### config.mk
export PLATFORM = asap7
export DESIGN_NAME = jk_reg_counter
export DESIGN_NICKNAME = d
export VERILOG_FILES = /design/src/rtl/jk_pkg.sv /design/src/rtl/jkff_cell.sv /design/src/rtl/jk_reg_counter.sv
export SDC_FILE = /design/constraint.sdc
export NUM_CORES = 1
export LEC_CHECK = 0
export BUFFER_PORTS_ARGS = -buffer_cell BUFx2_ASAP7_75t_R
export CORE_AREA = 2.5 2.5 6.6 6.8
export CORNER = TC
export CTS_CLUSTER_SIZE = 40
export DETAILED_ROUTE_END_ITERATION = 10
export DIE_AREA = 0 0 9.1 9.3
export PLACE_DENSITY = 0.73
export SYNTH_ARGS = -nofsm -noshare
export SYNTH_HDL_FRONTEND = slang
export SYNTH_SLANG_ARGS = --single-unit
### constraint.sdc
# times in ps, capacitances in fF
create_clock -name clk -period 570 [get_ports clk]
set_input_delay 57 -clock clk [delete_from_list [all_inputs] [get_ports clk]]
set_output_delay 57 -clock clk [all_outputs]
set_load 2 [all_outputs]
### src/rtl/jk_pkg.sv
// Shared definitions for the JK-cell register/counter.
// Mode encodings select the source of each cell's J/K inputs.
// Imported by jk_reg_counter and its testbench.
package jk_pkg;

    localparam logic [1:0] MODE_JK   = 2'b00;
    localparam logic [1:0] MODE_UP   = 2'b01;
    localparam logic [1:0] MODE_DOWN = 2'b10;
    localparam logic [1:0] MODE_LOAD = 2'b11;

    typedef enum logic [1:0] {
        M_JK   = 2'b00,
        M_UP   = 2'b01,
        M_DOWN = 2'b10,
        M_LOAD = 2'b11
    } mode_t;

endpackage

### src/rtl/jkff_cell.sv
// Single-bit JK flip-flop with synchronous active-high reset and clock enable.
// Ports: clk, rst, en, j, k -> q, qbar. Parameter RST_VAL is the reset value.
// Latency one cycle; en=0 holds state. qbar is derived from q so it never diverges.
module jkff_cell #(
    parameter logic RST_VAL = 1'b0
) (
    input  logic clk,
    input  logic rst,
    input  logic en,
    input  logic j,
    input  logic k,
    output logic q,
    output logic qbar
);

    logic q_q;
    logic q_d;

    always_comb begin
        q_d = q_q;
        case ({j, k})
            2'b01:   q_d = 1'b0;
            2'b10:   q_d = 1'b1;
            2'b11:   q_d = ~q_q;
            default: q_d = q_q;
        endcase
    end

    always_ff @(posedge clk) begin
        if (rst) begin
            q_q <= RST_VAL;
        end else if (en) begin
            q_q <= q_d;
        end
    end

    assign q    = q_q;
    assign qbar = ~q_q;

endmodule

### src/rtl/jk_reg_counter.sv
// WIDTH-bit register built from JK cells: per-bit JK, up-count, down-count, parallel load.
// Ports: clk, rst (sync, active-high), en, mode, j, k, d -> q, qbar, tc. Latency one cycle.
// Optional macro JK_SAT_EN: UP/DOWN saturate at their terminal value instead of wrapping.
module jk_reg_counter
    import jk_pkg::*;
#(
    parameter int               WIDTH     = 4,
    parameter logic [WIDTH-1:0] RESET_VAL = {WIDTH{1'b0}}
) (
    input  logic             clk,
    input  logic             rst,
    input  logic             en,
    input  logic [1:0]       mode,
    input  logic [WIDTH-1:0] j,
    input  logic [WIDTH-1:0] k,
    input  logic [WIDTH-1:0] d,
    output logic [WIDTH-1:0] q,
    output logic [WIDTH-1:0] qbar,
    output logic             tc
);

    logic [WIDTH-1:0] t_up;
    logic [WIDTH-1:0] t_dn;
    logic [WIDTH-1:0] cell_j;
    logic [WIDTH-1:0] cell_k;
    logic             at_max;
    logic             at_min;

    assign at_max = &q;
    assign at_min = ~|q;

    // Ripple toggle-enable chains: a bit flips once every lower bit is at
    // the carry (all ones) or borrow (all zeros) value.
    always_comb begin
        t_up    = '0;
        t_dn    = '0;
        t_up[0] = 1'b1;
        t_dn[0] = 1'b1;
        for (int i = 1; i < WIDTH; i++) begin
            t_up[i] = t_up[i-1] & q[i-1];
            t_dn[i] = t_dn[i-1] & ~q[i-1];
        end
`ifdef JK_SAT_EN
        // Zero toggles pin the register at its terminal value.
        if (at_max) t_up = '0;
        if (at_min) t_dn = '0;
`endif
    end

    always_comb begin
        cell_j = j;
        cell_k = k;
        case (mode)
            MODE_UP: begin
                cell_j = t_up;
                cell_k = t_up;
            end
            MODE_DOWN: begin
                cell_j = t_dn;
                cell_k = t_dn;
            end
            MODE_LOAD: begin
                // j=d, k=~d is a set or clear per bit, i.e. a plain load.
                cell_j = d;
                cell_k = ~d;
            end
            default: begin
                cell_j = j;
                cell_k = k;
            end
        endcase
    end

    for (genvar i = 0; i < WIDTH; i++) begin : g_cell
        jkff_cell #(
            .RST_VAL (RESET_VAL[i])
        ) u_cell (
            .clk  (clk),
            .rst  (rst),
            .en   (en),
            .j    (cell_j[i]),
            .k    (cell_k[i]),
            .q    (q[i]),
            .qbar (qbar[i])
        );
    end

    // Terminal count ignores en so it can gate a cascaded stage.
    assign tc = ((mode == MODE_UP) && at_max) || ((mode == MODE_DOWN) && at_min);

endmodule

==> results.md, run 1 <==
* Post-CTS Setup Bufs at 0
* CP Max Fanout at 8
* Chip Width at 9.100 microns
* Row cnt at 15
* Pleak at 6.919 nW
* Avg WL per Cell at 1.609 microns
* Critical Path RT at 513 ps
* Setup Skew at 1.020 ps
* Max Buffers Root-to-Sink at 2
* Min-delay src: rst
* Vias in the first global route at 623
* Worst-Skew Late Latency at 34 ps
* Total grt overflow at 0
* Routed wire length at 185 microns
* Number of routed nets with antenna violations at 0
* Final setup violation count at 0
* Minimum clock period at 293.5 ps
* IR drop worst, VDD at 0.001039 V
* Setup CP Type: register to primary output
* Main combinational cell family by area after synthesis: compound AO/OA/AOI/OAI gates
* Start of the worst register-to-register path: g_cell[0].u_cell.q
* Hold_buf cts at 0
* Relative slew slack at 0.7932
* Final period util at 0.5150
* Cell count after synthesis at 67
* CTS tree: built
* Yosys synthesis warning count at 1
* Adder-Cell Fraction of Synth Area at 0
* Synthesized cell area at 6.809 sq um
* WHS at 52.96 ps
* Startpoint type of the worst setup path: register
* Largest net degree at the start of global routing at 16
* Commonest non-fill, non-tap cells in the layout: BUFx2 (28), OA211x2 (9), INVx1 (8)
* Multi-input logic area at 4.359 sq um
* Simple-Gate Fraction of Synth Area at 0.2848
* I/O Buffers at 25
* Core area at 16.40 sq um
* Vias per Instance at 5.835
* Worst Tran Pin Value at 66.17 ps
* Syn nets at 84
* Critical path startpoint: g_cell[0].u_cell.q
* Hold Vio Cnt, Final at 0
* Compound-gate portion of the synthesized area at 0.3555
* Fmax at 3.407 GHz
* Layout overhead on the synthesized area at 30.83%
* Fin Setup TNS at 0 ps
* Commonest non-fill, non-tap cell in the layout: BUFx2
* Die area at 84.63 sq um
* # diodes at 0
* DRC violation count after routing at 0
* Root Buffer: BUFx2
* XOR/XNOR Fraction of Synth Area at 0
* Fin util at 0.5431
* RSZ-0062 raised after global routing: no
* Routed via count at 671
* Top Ports at 26
* PD cells at 3646 nW/um^2
* Die H at 9.300 microns
* First-pass iteration count of the detailed router at 3
* Worst Setup End Kind: primary output
* Clock-pin slew on the worst setup and hold paths at 9 ps
* Cts bufs inserted at 3
* CTS sink cnt at 4
* Mean Syn Cell Area at 0.1016 sq um
* Outcome: finished, final reports clean
* Final GP Congestion at 0.4694
* Hold Path Class: primary input to register
* H-tree levels at 1
* Max reg flops at 4
* Register Area at 1.166 sq um
* Layout Nets at 104
* Total GRT Usage at 0.02611
* Final Max Tran Viols at 0
* Share of layout cells above drive strength 1 at 0.4941
* First-pass GRT wire length at 279 microns
* Post-synthesis sequential area ratio at 0.1713
* Fillers at 108
* Starting density of the core at 0.4151
* Max Cap Viol at 0
* 1st-iter DRT viols at 54
* Netlist cell types at 21
* Critical Path AT at 237 ps
* Flops & latches, synth at 4
* CTS resizes at 0
* DPL Wire Length at 162.4 microns
-- kinds of logic after synthesis --
kind of cell	after synthesis
AO/OA/AOI/OAI	22
buffers and inverters	20
AND/OR/NAND/NOR	21
flip-flops	4
-- through the flow --
step / cell area (sq um) / setup slack, ps / cells / power [mW]
detailed placement: 8.690 / 286.1 / 112 / 0.02426
global route: 8.908 / 266.8 / 115 / 0.03386
floorplan: 6.809 / 342.9 / 67 / 0.02079
global placement: 8.690 / 287.2 / 112 / 0.02414
finish: 8.908 / 276.5 / 115 / 0.03248
CTS: 8.908 / 276.2 / 115 / 0.03274
-- synth_stat cells --
library cell | n | area share
INVx1 | 8 | 0.051
OA211x2 | 9 | 0.15
AOI21x1 | 2 | 0.034
NAND2x1 | 5 | 0.064
OR5x1 | 2 | 0.034
AO21x1 | 6 | 0.077
INVx2 | 2 | 0.017
AND4x1 | 2 | 0.030
OA21x2 | 2 | 0.030
OAI21x1 | 1 | 0.017
AO32x1 | 1 | 0.017
OR3x1 | 4 | 0.051
AND3x1 | 3 | 0.039
BUFx3 | 1 | 0.013
BUFx2 | 8 | 0.086
OR2x2 | 1 | 0.013
NOR2x1 | 3 | 0.039
OR4x1 | 1 | 0.015
AOI211x1 | 1 | 0.026
BUFx6f | 1 | 0.021
DFFHQNx1 | 4 | 0.17
-- layout make-up --
type	instances	share of cell area
inverters	10	0.05237
flip-flops and latches	4	0.1309
repair buffers	25	0.2046
well taps	30	0.09820
clock buffers	3	0.02455
multi-input cells	43	0.4894
-- routing by layer --
layer / track usage / up-vias / routed length [microns]
M7: 0 / - / 0
M6: 0 / 0 / 0
M5: 0.02486 / 0 / 27
M4: 0.01886 / 17 / 27
M3: 0.03969 / 52 / 72
M2: 0.04802 / 332 / 58
M1: - / 270 / -
-- report_power, final --
part	switching [mW]	internal [mW]
Sequential	0.00130	0.00942
Clock	0.00322	0.00528
Combinational	0.00628	0.00697
-- path summary, 6_finish.rpt --
kind	depth (start not counted)	to	slack, ps
worst max-delay path	5	tc	276
worst min-delay path	3	g_cell[1].u_cell.q	53
worst max register to register	5	g_cell[3].u_cell.q	332
worst min register to register	2	g_cell[1].u_cell.q	89
-- worst max-delay path, stage by stage (launching register included) --
cell and delay [ps]:
DFFHQNx1 75, INVx2 22, OR5x1 52, INVx1 12, AO21x1 19, BUFx2 21
No activity file was read; power rests on OpenSTA's default activity.
==> run 2: changes to the inputs <==
- ABC_AREA: not set -> 1
- CORE_AREA: 2.5 2.5 6.6 6.8 -> not set
- CORE_MARGIN: not set -> 2.5
- CORE_UTILIZATION: not set -> 46
- DIE_AREA: 0 0 9.1 9.3 -> not set
- PLACE_DENSITY: 0.73 -> 0.77
- clock period: 570 -> 240 ps (I/O delays scaled with it)
==> run 2 against run 1 <==
  * Critical endpoint unchanged
  * Area after synthesis up 47%
  * Flip-flop and latch count unchanged
  * Global-route usage up 0.28 points
  * Cell area up 39%
  * Clock skew about the same
  * Sequential share of layout area down 3.6 points
  * Critical path type unchanged
  * Synthesized cell count up 25%
  * Non-clock buffer count up 8
  * Worst setup slack worse by 270 ps
  * Combinational power rose to 3.7 times the previous value
  * Die area up 10%
  * First-iteration DRC count down 61%
==> results.md, run 2 <==
* Worst Setup End Kind: primary output
* Max Cap Viol at 0 (unchanged)
* Compound-gate portion of the synthesized area at 0.2157 (-0.1397)
* Core area at 19.83 sq um (+21%)
* Yosys synthesis warning count at 1 (unchanged)
* # diodes at 0 (unchanged)
* Synth area leader: DFFHQNx1
* Cts bufs inserted at 3 (unchanged)
* Flops & latches, synth at 4 (unchanged)
* Layout overhead on the synthesized area at 23.76%
* Adder-Cell Fraction of Synth Area at 0 (unchanged)
* Combinational share of power at 0.517 (+0.109)
* Crit path max-delay family: flip-flops
* Minimum clock period at 234.4 ps
* Vias in the first global route at 703 (+13%)
* Row cnt at 16 (+1)
* Dominant synthesized flop cell: DFFHQNx1
* PnR worst setup slack at 5.601 ps (-270.9 ps)
* Tot Pwr at 0.09526 mW (+190%)
* CP Max Fanout at 5 (-3)
* Vias per Instance at 4.950 (-15%)
* 1st-iter DRT viols at 21 (-61%)
* Syn nets at 101 (+20%)
* Post-Layout Inst Area at 12.38 sq um (+39%)
* Avg WL per Cell at 1.521 microns (-5.4%)
* Final GP Congestion at 0.4573 (-2.6%)
* Critical Path AT at 210 ps (-26 ps)
* Post-synthesis sequential area ratio at 0.1166 (-0.05469)
* Routed via count at 693 (+3.3%)
* I/O Buffers at 25 (unchanged)
* Simple-Gate Fraction of Synth Area at 0.4708 (+0.1860)
* Setup CP Type: register to primary output
* Starting density of the core at 0.5044 (+0.08928)
* Max Buffers Root-to-Sink at 2 (unchanged)
* Outcome: finished, final reports clean
* Clock Power Share at 0.214 (-0.048)
* DPL Wire Length at 192.4 microns (+18%)
* Commonest non-fill, non-tap cells in the layout: BUFx2 (28), NAND2x1 (11), NOR2x1 (9)
* Sw Share at 0.4085 (+0.07610)
* Final setup violation count at 0 (unchanged)
* Pleak at 9.758 nW (+41%)
* Int Power at 0.05634 mW (+160%)
* Critical Path RT at 216 ps (-297 ps)
* DRC violation count after routing at 0 (unchanged)
* WHS at 14.21 ps (-38.76 ps)
* Synth area leaders: DFFHQNx1 (12%), NAND2x1 (9.6%), NOR2x1 (7.9%), NOR2x2 (7.3%), OAI21x1 (7.0%)
* Async SR Flop Fraction at 0 (unchanged)
* Synth top area share at 0.1166 (-0.05469)
* Final period util at 0.9767
* Top Ports at 26 (unchanged)
* Root Buffer: BUFx2
* Share of layout cells above drive strength 1 at 0.5185 (+0.02440)
* Count leader, synth: NAND2x1
* Netlist cell types at 26 (+24%)
* PD cells at 7695 nW/um^2 (+110%)
* Seq pwr share at 0.269 (-0.061)
* Commonest non-fill, non-tap cell in the layout: BUFx2
* First-pass iteration count of the detailed router at 2 (-1)
* Main combinational cell family by area after synthesis: simple AND/OR/NAND/NOR gates
* CP bufs+invs at 1 (-2)
* RSZ-0062 raised after global routing: yes
* Clock-pin slew on the worst setup and hold paths at 10 ps (about the same)
* Most instantiated cells after synthesis: NAND2x1 (11), NOR2x1 (9), BUFx2 (8)
* Hold Path Class: primary input to register
* H-tree levels at 1 (unchanged)
* Number of routed nets with antenna violations at 0 (unchanged)
* Slowest-stage cell, CP: DFFHQNx2
* XOR/XNOR Fraction of Synth Area at 0 (unchanged)
* Synthesized cell area at 10.00 sq um (+47%)
* Mean Syn Cell Area at 0.1191 sq um (+17%)
* Crit-path cells: AND2x4 > NAND3x2 > NOR2x1 > AO21x1 > BUFx3
* Fin Setup TNS at 0 ps (unchanged)
* CTS sink cnt at 4 (unchanged)
* Placement Setup Slack at 20.95 ps (-265.1 ps)
* Total GRT Usage at 0.02894 (+0.002834)
* Delay of the slowest cell on the worst path at 73 ps (-2 ps)
* Final Max Tran Viols at 0 (unchanged)
* Relative slew slack at 0.7727 (-0.02055)
* Max reg flops at 4 (unchanged)
* Cell count after synthesis at 84 (+25%)
* CTS tree: built
* Largest net degree at the start of global routing at 9 (-7)
* Die H at 9.662 microns (+3.9%)
* Fmax at 4.266 GHz
* Startpoint type of the worst setup path: register
* NetSw at 0.03891 mW (+260%)
* Layout Nets at 127 (+22%)
* Hold Vio Cnt, Final at 0 (unchanged)
* First-pass GRT wire length at 330 microns (+18%)
* Chip Width at 9.662 microns (+6.2%)
* Routed wire length at 213 microns (+15%)
* Worst-Skew Late Latency at 34 ps (about the same)
* Worst Tran Pin Value at 72.75 ps (+6.577 ps)
* Setup Skew at 1.033 ps (+0.01255 ps)
* Die area at 93.35 sq um (+10%)
* IR drop worst, VDD at 0.004209 V (+310%)
* Total grt overflow at 0 (unchanged)
* Post-Place Cell Area at 11.53 sq um (+33%)
-- run 2: cell types whose count changed after synthesis, sizes merged, moves of 3 or more --
| cell | delta |
|---|---|
| NAND3 | +5 |
| OAI21 | +5 |
| NAND2 | +8 |
| NOR2 | +11 |
| AND3 | -3 |
| NOR3 | +4 |
| OR3 | -4 |
| OA211 | -8 |
-- run 2: cell type report --
type	instances	area (sq um)
multi-input cells	57	6.867
repair buffers	33	2.522
flip-flops and latches	4	1.181
clock buffers	3	0.2187
fillers	124	7.450
inverters	11	0.6561
well taps	32	0.9331
-- run 2: cell families (layout without fill, tap and decap cells) --
kind of cell | after synthesis | count (layout)
buffers and inverters | 23 | 47
AND/OR/NAND/NOR | 38 | 38
AO/OA/AOI/OAI | 19 | 19
flip-flops | 4 | 4
-- run 2: per-layer routing --
layer,routed length (microns),GRT usage
M4,32,0.02954
M7,0,0
M5,13,0.01177
M3,99,0.05711
M6,0,0
M2,67,0.04441
-- run 2: what timing repair did --
item | 4_1_cts | 5_1_grt
gates resized for setup | 1 | 1
gates cloned | 0 | 0
setup buffers | 1 | 5
pin swaps | 0 | 3
hold buffers | 1 | 0
endpoints found under the hold margin | 1 | 0
setup endpoints to repair | 1 | 1
-- run 2: path summary, 6_finish.rpt --
| path | start | to | slack [ps] | depth (start not counted) |
|---|---|---|---|---|
| worst min-delay path | d[0] | g_cell[0].u_cell.q | 14 | 3 |
| worst min register to register | g_cell[3].u_cell.q | g_cell[3].u_cell.q | 86 | 3 |
| worst max register to register | g_cell[0].u_cell.q | g_cell[2].u_cell.q | 30 | 7 |
| worst max-delay path | g_cell[0].u_cell.q | tc | 6 | 5 |
-- run 2: power groups by stage --
| stage | logic, mW | clock network (mW) | registers (mW) |
|---|---|---|---|
| global placement | 0.0453 | 0 | 0.0263 |
| CTS | 0.0469 | 0.0207 | 0.0257 |
| global route | 0.0518 | 0.0217 | 0.0258 |
| detailed placement | 0.0456 | 0 | 0.0263 |
| floorplan | 0.0410 | 0 | 0.0247 |
| finish | 0.0492 | 0.0204 | 0.0257 |
-- run 2: per-stage QoR --
step / util / std cells
2_1_floorplan: - / 84
3_3_place_gp: 0.5816 / 130
3_5_place_dp: 0.5816 / 130
4_1_cts: 0.6015 / 135
5_1_grt: 0.6243 / 140
6_report: 0.6243 / 140
-- run 2: tightest hold or removal path: cells and delay by family --
kind                   cells  cell delay (ps)
AO/OA/AOI/OAI              2               21
buffers and inverters      1               17
==> run 3: changes to the inputs <==
- CORE_UTILIZATION: 46 -> 47
- CTS_BUF_LIST: not set -> BUFx4_ASAP7_75t_R BUFx8_ASAP7_75t_R
- PLACE_DENSITY: 0.77 -> 0.78
==> run 3 against run 2 <==
  * The flow now finishes with violations (setup timing)
  * Global-route usage is 0.098 points higher
  * Sequential power hardly changed
  * Register-to-register slack worse by 3 ps
  * Count of clock-buffer cells in the layout stayed put
  * Largest power group unchanged
==> results.md, run 3 (synthesis gave the netlist of run 2 again) <==
* First-pass GRT wire length at 339 microns (+2.7%)
* Layout overhead on the synthesized area at 22.88%
* Hold Vio Cnt, Final at 0 (unchanged)
* Max reg flops at 4 (unchanged)
* Vias per Instance at 5.196 (+5.0%)
* RSZ-0062 raised after global routing: yes
* Vias in the first global route at 713 (+1.4%)
* Chip Width at 9.613 microns (-0.51%)
* Failing checks: setup timing
* Number of routed nets with antenna violations at 0 (unchanged)
* WHS at 4.245 ps (-9.961 ps)
* Starting density of the core at 0.5104 (+0.005998)
* M4 WL at 24 microns (-25%)
* CTS tree: built
* Total GRT Usage at 0.02992 (+0.0009777)
* Die area at 92.41 sq um (-1.0%)
* Critical Path RT at 216 ps (about the same)
* Cts bufs inserted at 3 (unchanged)
* Largest net degree at the start of global routing at 9 (unchanged)
* Die H at 9.613 microns (-0.51%)
* Worst Setup End Kind: primary output
* Core area at 19.60 sq um (-1.2%)
* Final Max Tran Viols at 0 (unchanged)
* Setup CP Type: register to primary output
* Top Ports at 26 (unchanged)
* PD cells at 8504 nW/um^2 (+11%)
* I/O Buffers at 25 (unchanged)
* Register Area at 1.181 sq um (unchanged)
* Fmax at 4.062 GHz (-4.8%)
* PnR worst setup slack at -6.213 ps (-11.81 ps)
* Row cnt at 16 (unchanged)
* Avg WL per Cell at 1.594 microns (+4.8%)
* Final setup violation count at 1 (+1)
* H-tree levels at 1 (unchanged)
* Total grt overflow at 0 (unchanged)
* Commonest non-fill, non-tap cells in the layout: BUFx2 (25), NAND2x1 (11), NOR2x1 (9)
* Pleak at 9.580 nW (-1.8%)
* Max Cap Viol at 0 (unchanged)
* Relative slew slack at 0.7698 (-0.002818)
* Worst Tran Pin Value at 73.65 ps (+0.9016 ps)
* DRC violation count after routing at 0 (unchanged)
* Routed wire length at 220 microns (+3.3%)
* CTS sink cnt at 4 (unchanged)
* # diodes at 0 (unchanged)
* CP Max Fanout at 5 (unchanged)
* Root Buffer: BUFx4
* Multi-input logic area at 6.867 sq um (unchanged)
* DPL Wire Length at 197 microns (+2.4%)
* Fillers at 116 (-6.5%)
* 1st-iter DRT viols at 8 (-62%)
* Commonest non-fill, non-tap cell in the layout: BUFx2
* Max Buffers Root-to-Sink at 2 (unchanged)
* Outcome: complete, but fails checks
* IR drop worst, VDD at 0.004881 V (+16%)
* Wl on M2 at 72 microns (+7.5%)
* First-pass iteration count of the detailed router at 2 (unchanged)
* Layout Nets at 125 (-1.6%)
* Worst-Skew Late Latency at 44 ps (+10 ps)
* Final period util at 1.026 (+0.04922)
* Critical Path AT at 222 ps (+12 ps)
* Startpoint type of the worst setup path: register
* M3 wire length at 109 microns (+10%)
* Setup Skew at 0.7583 ps (-0.2742 ps)
* Tot Pwr at 0.1045 mW (+9.7%)
* Share of layout cells above drive strength 1 at 0.5094 (-0.009085)
* Final GP Congestion at 0.4670 (+2.1%)
* Clock-pin slew on the worst setup and hold paths at 10 ps (about the same)
* Minimum clock period at 246.2 ps (+11.81 ps)
* Routed via count at 717 (+3.5%)
* Hold Path Class: primary input to register
run 3: cell types whose count changed in the layout (fill, tap and decap cells not counted):
cell   change
BUFx3      -2
BUFx2      -3
BUFx4      +3
run 3: what timing repair did:
item                                    4_1_cts  5_1_grt
hold endpoints to repair                      1        0
pin swaps                                     2        1
hold buffers                                  1        0
resized for setup                             2        0
endpoints found under the setup margin        1        1
setup buffers                                 3        1
run 3: cell type report:
cell class,instances,area share
Clock buffer,3,0.02491
Inverter,11,0.05338
Multi-Input combinational cell,57,0.5587
Sequential cell,4,0.09609
Tap cell,32,0.07592
Timing Repair Buffer,31,0.1910
run 3: routing by layer:
metal	up-vias	track usage	part of all wire
M2	364	0.04963	0.33
M7	-	0	0
M1	303	-	-
M4	12	0.02163	0.11
M5	0	0.01231	0.059
M3	38	0.06250	0.50
M6	0	0	0
run 3: power by group:
| part | total (mW) | internal, mW | switching, mW |
|---|---|---|---|
| sequential | 0.0260 | 0.0225 | 0.00351 |
| combinational | 0.0485 | 0.0208 | 0.0277 |
| clock | 0.0301 | 0.0222 | 0.00790 |
run 3: worst max-delay path, stage by stage (launching register included):
cell and delay, ps:
DFFHQNx2 72, INVx4 17, NAND3x2 19, NOR3x1 22, AO21x1 27, BUFx3 19
run 3: metrics by stage:
stage | instances | instance area (sq um) | util | TNS (ps) | setup WS [ps]
3_5_place_dp | 130 | 11.53 | 0.5885 | 0 | 23.23
5_1_grt | 138 | 12.29 | 0.6272 | -12.93 | -12.93
4_1_cts | 137 | 12.20 | 0.6228 | -7.716 | -7.716
3_3_place_gp | 130 | 11.53 | 0.5885 | 0 | 25.59
6_report | 138 | 12.29 | 0.6272 | -6.213 | -6.213
2_1_floorplan | 84 | 10.00 | - | 0 | 49.02
run 3: worst paths after layout:
| check | startpoint | endpoint | slack, ps | depth (start not counted) |
|---|---|---|---|---|
| max | g_cell[0].u_cell.q | tc | -6 | 5 |
| min | d[0] | g_cell[0].u_cell.q | 4 | 3 |
| max reg2reg | g_cell[0].u_cell.q | g_cell[2].u_cell.q | 27 | 7 |
| min reg2reg | g_cell[3].u_cell.q | g_cell[3].u_cell.q | 85 | 3 |
